[config.mk]
export PLATFORM = asap7
export DESIGN_NAME = i2s_stereo_recorder
export DESIGN_NICKNAME = d
export VERILOG_FILES = /design/src/rtl/i2s_stereo_recorder.sv
export SDC_FILE = /design/constraint.sdc
export NUM_CORES = 1
export LEC_CHECK = 0
export BUFFER_PORTS_ARGS = -buffer_cell BUFx2_ASAP7_75t_R
export CORE_MARGIN = 1.5
export CORE_UTILIZATION = 30
export CORNER = TC
export DETAILED_ROUTE_END_ITERATION = 10
export MAX_ROUTING_LAYER = M5
export PLACE_DENSITY = 0.49
export SLEW_MARGIN = 20
export SYNTH_ARGS = -nofsm -noshare
export SYNTH_HDL_FRONTEND = slang
export SYNTH_SLANG_ARGS = --single-unit
export TNS_END_PERCENT = 30
[constraint.sdc]
# times in ps, capacitances in fF
create_clock -name i_clk -period 510 [get_ports i_clk]
set_clock_uncertainty 15 [all_clocks]
set_input_delay 153 -clock i_clk [delete_from_list [all_inputs] [get_ports i_clk]]
set_output_delay 153 -clock i_clk [all_outputs]
set_load 2 [all_outputs]
[src/rtl/i2s_stereo_recorder.sv]
// rtl/i2s_stereo_recorder.sv - I2S stereo capture engine with valid/ready sample output
//
// Deserialises DATA_W-bit samples from the left/right LRC slots (BCLK domain)
// and presents them one at a time, tagged with channel and sequential address.
//
// Build option: define I2S_RX_LJ_MODE_EN for left-justified framing (no delay
// bit); leave it undefined for standard I2S with a 1-bit delay.
//
// Ports:
//   i_clk       codec BCLK, rising edge
//   i_rst_n     asynchronous active-low reset
//   i_lrc       ADCLRCK, 0 = left slot, 1 = right slot
//   i_data      ADCDAT serial data, MSB first
//   i_ch_en     bit0 = capture left, bit1 = capture right
//   i_start     control pulse: begin / resume capture
//   i_pause     control pulse: suspend capture, keep address
//   i_stop      control pulse: return to idle, clear address
//   i_ready     downstream accepts the held sample this cycle
//   o_valid     a sample is held on o_data/o_ch/o_addr
//   o_data      captured sample, raw two's complement
//   o_ch        channel of o_data (0 = left, 1 = right)
//   o_addr      address for o_data
//   o_ovf       sticky: a completed sample was dropped
//   o_full      address space exhausted
//   o_busy      state is S_SYNC or S_RUN
module i2s_stereo_recorder #(
  parameter int DATA_W = 16,
  parameter int ADDR_W = 20
) (
  input  logic              i_clk,
  input  logic              i_rst_n,
  input  logic              i_lrc,
  input  logic              i_data,
  input  logic [1:0]        i_ch_en,
  input  logic              i_start,
  input  logic              i_pause,
  input  logic              i_stop,
  input  logic              i_ready,
  output logic              o_valid,
  output logic [DATA_W-1:0] o_data,
  output logic              o_ch,
  output logic [ADDR_W-1:0] o_addr,
  output logic              o_ovf,
  output logic              o_full,
  output logic              o_busy
);

  localparam int CNT_W = $clog2(DATA_W + 1);
  localparam logic [CNT_W-1:0] CNT_MAX  = CNT_W'(DATA_W);
  localparam logic [CNT_W-1:0] CNT_LAST = CNT_W'(DATA_W - 1);

  typedef enum logic [2:0] {
    S_IDLE,
    S_SYNC,
    S_RUN,
    S_PAUSE,
    S_FULL
  } state_t;

  state_t             state_q, state_d;
  logic               lrc_q;
  logic [CNT_W-1:0]   bcnt_q;
  logic [DATA_W-2:0]  shift_q;
  logic [ADDR_W-1:0]  addr_q;

  logic               slot_edge;
  logic               fall_edge;
  logic               run_like;
  logic               cap_slot;
  logic [CNT_W-1:0]   eff_cnt;
  logic [DATA_W-2:0]  eff_shift;
  logic               capture;
  logic               complete;
  logic               xfer;
  logic               xfer_last;
  logic               load;
  logic               drop;
  logic               idle_start;

  assign slot_edge = i_lrc ^ lrc_q;
  assign fall_edge = slot_edge & ~i_lrc;

  // The falling edge that moves S_SYNC to S_RUN already belongs to the first
  // left slot; in left-justified framing it carries the MSB, so treat it as a
  // running cycle for capture purposes.
  assign run_like = (state_q == S_RUN) | ((state_q == S_SYNC) & fall_edge);

`ifdef I2S_RX_LJ_MODE_EN
  assign cap_slot = 1'b1;
`else
  assign cap_slot = ~slot_edge;  // edge cycle is the I2S delay bit
`endif

  // A slot edge restarts the word: view counter and shifter as empty.
  assign eff_cnt   = slot_edge ? '0 : bcnt_q;
  assign eff_shift = slot_edge ? '0 : shift_q;

  assign capture   = run_like & i_ch_en[i_lrc] & cap_slot & (eff_cnt < CNT_MAX)
                   & ~i_stop & ~i_pause;
  assign complete  = capture & (eff_cnt == CNT_LAST);
  assign xfer      = o_valid & i_ready;
  assign xfer_last = xfer & (&addr_q);
  // Once the last address transfers, capture ends even for a coinciding word.
  assign load      = complete & (~o_valid | i_ready) & ~xfer_last;
  assign drop      = complete & o_valid & ~i_ready;
  assign idle_start = (state_q == S_IDLE) & i_start & ~i_stop;

  assign o_busy = (state_q == S_SYNC) | (state_q == S_RUN);

  always_ff @(posedge i_clk or negedge i_rst_n) begin
    if (!i_rst_n) begin
      state_q <= S_IDLE;
    end else begin
      state_q <= state_d;
    end
  end

  always_comb begin
    state_d = state_q;
    if (i_stop) begin
      state_d = S_IDLE;
    end else begin
      case (state_q)
        S_IDLE:  if (i_start) state_d = S_SYNC;
        S_SYNC: begin
          if (i_pause)        state_d = S_PAUSE;
          else if (fall_edge) state_d = S_RUN;
        end
        S_RUN:   if (i_pause) state_d = S_PAUSE;
        S_PAUSE: if (i_start) state_d = S_SYNC;
        S_FULL:  state_d = S_FULL;
        default: state_d = S_IDLE;
      endcase
      if (xfer_last) state_d = S_FULL;
    end
  end

  always_ff @(posedge i_clk or negedge i_rst_n) begin
    if (!i_rst_n) begin
      lrc_q   <= 1'b0;
      bcnt_q  <= '0;
      shift_q <= '0;
      addr_q  <= '0;
      o_valid <= 1'b0;
      o_data  <= '0;
      o_ch    <= 1'b0;
      o_addr  <= '0;
      o_ovf   <= 1'b0;
      o_full  <= 1'b0;
    end else begin
      lrc_q <= i_lrc;

      if (i_stop | i_pause) begin
        bcnt_q  <= '0;
        shift_q <= '0;
      end else if (capture) begin
        bcnt_q  <= eff_cnt + CNT_W'(1);
        shift_q <= {eff_shift[DATA_W-3:0], i_data};
      end else if (slot_edge) begin
        bcnt_q  <= '0;
        shift_q <= '0;
      end

      if (i_stop) begin
        o_valid <= 1'b0;
      end else if (load) begin
        o_valid <= 1'b1;
        o_data  <= {eff_shift, i_data};
        o_ch    <= i_lrc;
        // On a back-to-back transfer the counter advances this same edge.
        o_addr  <= xfer ? addr_q + ADDR_W'(1) : addr_q;
      end else if (xfer) begin
        o_valid <= 1'b0;
      end

      if (i_stop || idle_start) begin
        addr_q <= '0;
      end else if (xfer && !xfer_last) begin
        addr_q <= addr_q + ADDR_W'(1);
      end

      if (idle_start) begin
        o_ovf <= 1'b0;
      end else if (drop) begin
        o_ovf <= 1'b1;
      end

      if (idle_start) begin
        o_full <= 1'b0;
      end else if (xfer_last && !i_stop) begin
        o_full <= 1'b1;
      end
    end
  end

endmodule

Word-level counts from Yosys, hierarchy flattened
Index checks and enable logic that the tools add are counted.
{ "op_classes": {"n_addsub": 2, "reduce_logical": 14, "eq_ne": 8, "magnitude_cmp": 2, "muxes": 25, "bitwise_logic": 28} }
{ "op_table": {"columns": ["op", "n"], "rows": [
  ["two-way mux 20 bit", 3],
  ["two-way mux 15 bit", 3],
  ["adder 20 x 1 -> 20 bit, second input constant", 1],
  ["AND reduction 20 bit", 1],
  ["two-way mux 3 bit", 6],
  ["AND 1 bit", 16],
  ["two-way mux 5 bit", 3],
  ["case mux 3 bit (4 select lines)", 1],
  ["two-way mux 1 bit", 9],
  ["NOT 1 bit", 7],
  ["equality test 3 x 2 -> 1 bit, second input constant", 2],
  ["nonzero test 2 bit", 3],
  ["adder 5 x 1 -> 5 bit, second input constant", 1],
  ["equality test 5 x 4 -> 1 bit, second input constant", 1],
  ["< comparator 5 bit, second input constant", 1],
  ["!= test 5 bit, second input constant", 1],
  ["!= test 4 x 1 -> 1 bit, second input constant", 1],
  ["!= test 4 bit, second input constant", 1],
  ["OR 1 bit", 4],
  ["equality test 3 x 1 -> 1 bit, second input constant", 1],
  ["equality test 3 bit, second input constant", 1],
  ["zero test 3 bit", 1],
  ["AND reduction 3 bit", 1],
  ["nonzero test 3 bit", 1],
  ["7 further kinds", 9]
]} }
{ "totals": {"regBits": 84, "input_bits": 10} }

Logic depth before layout (Yosys ltp)
{ "logic_depth": {"ltp_word": 14, "depth_mapped": 9, "mapped_depth_nobuf": 6} }

Worst setup path before layout
No wires, ideal clock.
{ "synth_path": {"path_type": "input port to flip-flop", "startpoint": "in i_lrc", "endpoint": "reg o_data[6]", "path_slack_ps": 85.0, "setup_ps": 18.8, "cell_stages": 7, "t_arrival_ps": 391.2, "t_required_ps": 476.2, "path_cell_list": "BUFx2 > XNOR2x2 > OR3x1 > OR4x1 > BUFx2 > NAND2x1 > OA21x2"} }
{ "synth_via": {"elab_chain_len": 13, "word_cells_on_any_way": 21, "cone_classes": "order compare (1); eq/ne (1); mux (4); bitwise (14); reduce/logical (1)"} }
{ "synth_rtl": {"columns": ["element", "line_no", "text"], "rows": [
  ["from (decl)", "32", "input logic i_lrc,"],
  ["XOR 1 bit or NOT 1 bit (tied branches)", "80, 81", null],
  ["AND 1 bit", "81", "assign fall_edge = slot_edge & ~i_lrc;"],
  ["AND 1 bit", "86", "assign run_like = (state_q == S_RUN) | ((state_q == S_SYNC) & fall_edge);"],
  ["OR 1 bit", "86", null],
  ["AND 1 bit (3 in a row)", "98", "assign capture = run_like & i_ch_en[i_lrc] & cap_slot & (eff_cnt < CNT_MAX)"],
  ["AND 1 bit (2 in a row)", "99", "& ~i_stop & ~i_pause;"],
  ["AND 1 bit", "100", "assign complete = capture & (eff_cnt == CNT_LAST);"],
  ["AND 1 bit (2 in a row)", "104", "assign load = complete & (~o_valid | i_ready) & ~xfer_last;"],
  ["AND reduction 2 bit (no line)", null, null],
  ["to (signal assigned)", "168", "o_data <= {eff_shift, i_data};"],
  ["to (decl)", "40", "output logic [DATA_W-1:0] o_data,"]
]} }
Several ways; a longest one is shown, not always the timed one. The select of a mux whose other input is x is not followed.
A chain may end at the register's enable or synchronous reset.

Worst setup path in the final report
{ "layout_path": {"startpoint": "reg addr_q[8]", "endpoint": "reg o_addr[6]"} }
{ "layout_via": {"elab_chain_len": 5} }
{ "layout_rtl": {"columns": ["element", "line_no", "text"], "rows": [
  ["from (decl)", "64", "logic [ADDR_W-1:0] addr_q;"],
  ["from (signal assigned)", "179", "addr_q <= addr_q + ADDR_W'(1);"],
  ["AND reduction 20 bit", "102", "assign xfer_last = xfer & (&addr_q);"],
  ["AND 1 bit", "102", null],
  ["NOT 1 bit", "104", null],
  ["AND 1 bit", "104", null],
  ["AND reduction 2 bit (no line)", null, null],
  ["to (signal assigned)", "171", "o_addr <= xfer ? addr_q + ADDR_W'(1) : addr_q;"],
  ["to (decl)", "42", "output logic [ADDR_W-1:0] o_addr,"]
]} }
No other way between the ends.

==> results.sh <==
export IMPL_status="finished, final reports clean"
export IMPL_core_um2=215
export IMPL_grt_pass1_vias=4143
export IMPL_cap_violations=0
export IMPL_ys_seq_area_share_pct=48.7
export IMPL_ff2ff_path_depth=7
export IMPL_ys_ff_latch=84
export IMPL_synth_common_cells="DFFASRHQNx1 (84), INVx1 (56), NAND2x1 (49), OA21x2 (38), NOR2x1 (33)"
export IMPL_dpl_hpwl_um=876
export IMPL_place_area_um2=74.5
export IMPL_fin_setup_tns_ps=0
export IMPL_dr_max_layer_used="M5"
export IMPL_synth_area_um2=65.4
export IMPL_yosysWarnings=1
export IMPL_finalWeightedCongestion=0.560
export IMPL_dieHeight_um=17.8
export IMPL_max_freq_mhz=2340
export IMPL_required_ps=545
export IMPL_row_count=54
export IMPL_power_density_nw_per_um2=4170
export IMPL_cts_setup_buffers=0
export IMPL_grt_ovfl_total=0
export IMPL_crit_path_end_kind="flip-flop"
export IMPL_setup_worst_path_class="flip-flop to flip-flop"
export IMPL_grt_pass1_wl_um=2090
export IMPL_hold_violations=0
export IMPL_synth_cells=456
export IMPL_vias=4271
export IMPL_hold_class="flip-flop to flip-flop"
export IMPL_irDropWorstVdd_uv=1420
export IMPL_cts_root_buf="BUFx4"
export IMPL_p_sw_mw=0.116
export IMPL_crit_arrival_ps=463
export IMPL_drt_iter0_drc=120
export IMPL_p_sw_share_pct=36.4
export IMPL_post_synth_top_count_cell="DFFASRHQNx1"
export IMPL_final_area_um2=76.5
export IMPL_ctsResizeCount=0
export IMPL_fp_dieW_um=17.8
export IMPL_report_final_slew_viol_count=0
export IMPL_wl_m4_um=86
export IMPL_worstHoldStart="o_addr[13]"
export IMPL_wl_per_cell_um=1.82
export IMPL_p_seq_share_pct=42.2
export IMPL_rsz0062_at_grt="false"
export IMPL_whs_ps=41.9
export IMPL_cts_tree="built"
export IMPL_rr_endpoint="o_addr[6]"
export IMPL_r2r_start="addr_q[8]"
export IMPL_clockPowerShare_pct=40.4
export IMPL_p_leak_nw=59.6
export IMPL_internal_power_mw=0.203
export IMPL_grt_usage_pct=6.58
export IMPL_ios=51
export IMPL_numCtsBuffers=9
export IMPL_cts_hold_buffers=0
export IMPL_dp_slack_ps=63.1
export IMPL_clk_pin_slew_ps=29
export IMPL_relSlewSlack_pct=38.9
export IMPL_setup_viol=0
export IMPL_utilization_pct=35.6
export IMPL_setup_ws_ps=82.7
export IMPL_synth_top_area_share_pct=48.7
export IMPL_m3WireLength_um=578
export IMPL_multi_input_area_um2=29.2
export IMPL_synth_async_sr_flop_share_pct=100
export IMPL_period_minus_slack_ps=427
export IMPL_wl_m2_um=558
export IMPL_avgSynthCellArea_um2=0.143
export IMPL_htree_levels=3
export IMPL_cts_sinks=84
export IMPL_clk_path_buf_depth=2
export IMPL_drive_gt1_share_pct=30.5
export IMPL_cp_start_kind="flip-flop"
export IMPL_fillers=1092
export IMPL_diodes=0
export IMPL_final_antenna_net_count=0
export IMPL_area_delta_synth_final_pct=17.1
export IMPL_synth_main_ff_cell="DFFASRHQNx1"
export IMPL_whs_path_depth=1
export IMPL_post_route_period_util_pct=83.8
export IMPL_die_area_um2=316
export IMPL_clk_latency_ps=67
export IMPL_hold_end="o_addr[13]"
export IMPL_seq_area_um2=31.8
export IMPL_grt_max_degree=68
export IMPL_drt_total_wl_um=1260
export IMPL_io_buffers=50
export IMPL_initial_core_util_pct=30.4
export IMPL_cp_max_fo=67
export IMPL_num_nets_final=591
export IMPL_setup_reg_to_reg_worst_slack_ps=83
export IMPL_worstMarginPinSlew_ps=196
export IMPL_yosysTopAreaCell="DFFASRHQNx1"
export IMPL_combPwrFrac_pct=17.4
export IMPL_ys_types=29
export IMPL_synth_area_top_cells="DFFASRHQNx1 (49%), NAND2x1 (6.6%), OA21x2 (5.9%)"
export IMPL_first_pass_iters=3
export IMPL_viasPerCell=6.15
export IMPL_drc=0
## sequential cells by signal, indices dropped and copies added, names as in the netlist
signal	cells
o_full	1
shift_q	15
addr_q	20
o_ch	1
lrc_q	1
o_ovf	1
state_q	3
o_valid	1
o_data	16
o_addr	20
bcnt_q	5
## worst max-delay path, cell delays in order, from the launching register on
cell and delay (ps):
DFFASRHQNx1 96, OR4x1 48, OR5x1 81, OAI21x1 25
OR4x1 25, BUFx10 41, AO21x1 30, OA21x2 21
## cell usage in the layout, fill, tap and decap left out, types with 21 or more instances in the layout
master and count:
AND3x1 22, BUFx2 49, TIEHIx1 84, NAND2x1 49, NOR2x1 33, INVx1 56, OA21x2 38, DFFASRHQNx1 84
OR2x2 30, AOI21x1 21
## stage by stage
step	total power [mW]	std cells
floorplan	0.184	539
global placement	0.195	678
detailed placement	0.195	678
CTS	0.323	694
global route	0.333	694
finish	0.319	694
## area by class of cell
cell class                 count  share of cell area (%)
multi-input combinational    292                    38.1
clock buffer                  11                    1.70
tie                           84                    4.80
clock inverter                 5                   0.952
timing repair buffer          54                    5.54
sequential                    84                    41.6
inverter                      56                    3.20
tap                          108                    4.11
## power groups by stage
| stage | sequential, mW | combinational, mW | clock (mW) |
|---|---|---|---|
| floorplan | 0.136 | 0.0475 | 0 |
| global placement | 0.139 | 0.0560 | 0 |
| detailed placement | 0.139 | 0.0559 | 0 |
| CTS | 0.135 | 0.0560 | 0.133 |
| global route | 0.135 | 0.0592 | 0.139 |
| finish | 0.135 | 0.0555 | 0.129 |
## logic make-up (layout without fill, tap and decap cells)
group / Yosys count / in the layout / synth area share (%)
DFF: 84 / 84 / 48.7
xor gates and xnor gates: 18 / 18 / 4.41
other: 1 / 84 / 0.0669
buffers and inverters: 79 / 126 / 6.64
AOI/OAI and AO/OA: 92 / 92 / 15.3
and+or+nand+nor: 182 / 182 / 24.9
## per-layer routing
layer	GRT usage [%]	up-vias
M7	-	-
M6	-	0
M5	1.30	0
M4	1.89	35
M3	9.36	177
M2	12.3	2413
M1	-	1646
## how the worst max path moves through the flow
stage	from	endpoint	slack (ps)	cells past startpoint
after floorplan	i_lrc	o_data[6]	85	7
after global placement	i_stop	o_addr[19]	69	8
after detailed placement	i_stop	o_addr[19]	63	8
after CTS	state_q[0]	o_busy	87	3
after global routing	state_q[0]	o_busy	77	3
final	addr_q[8]	o_addr[6]	83	7
No activity file was read; power rests on OpenSTA's default activity.
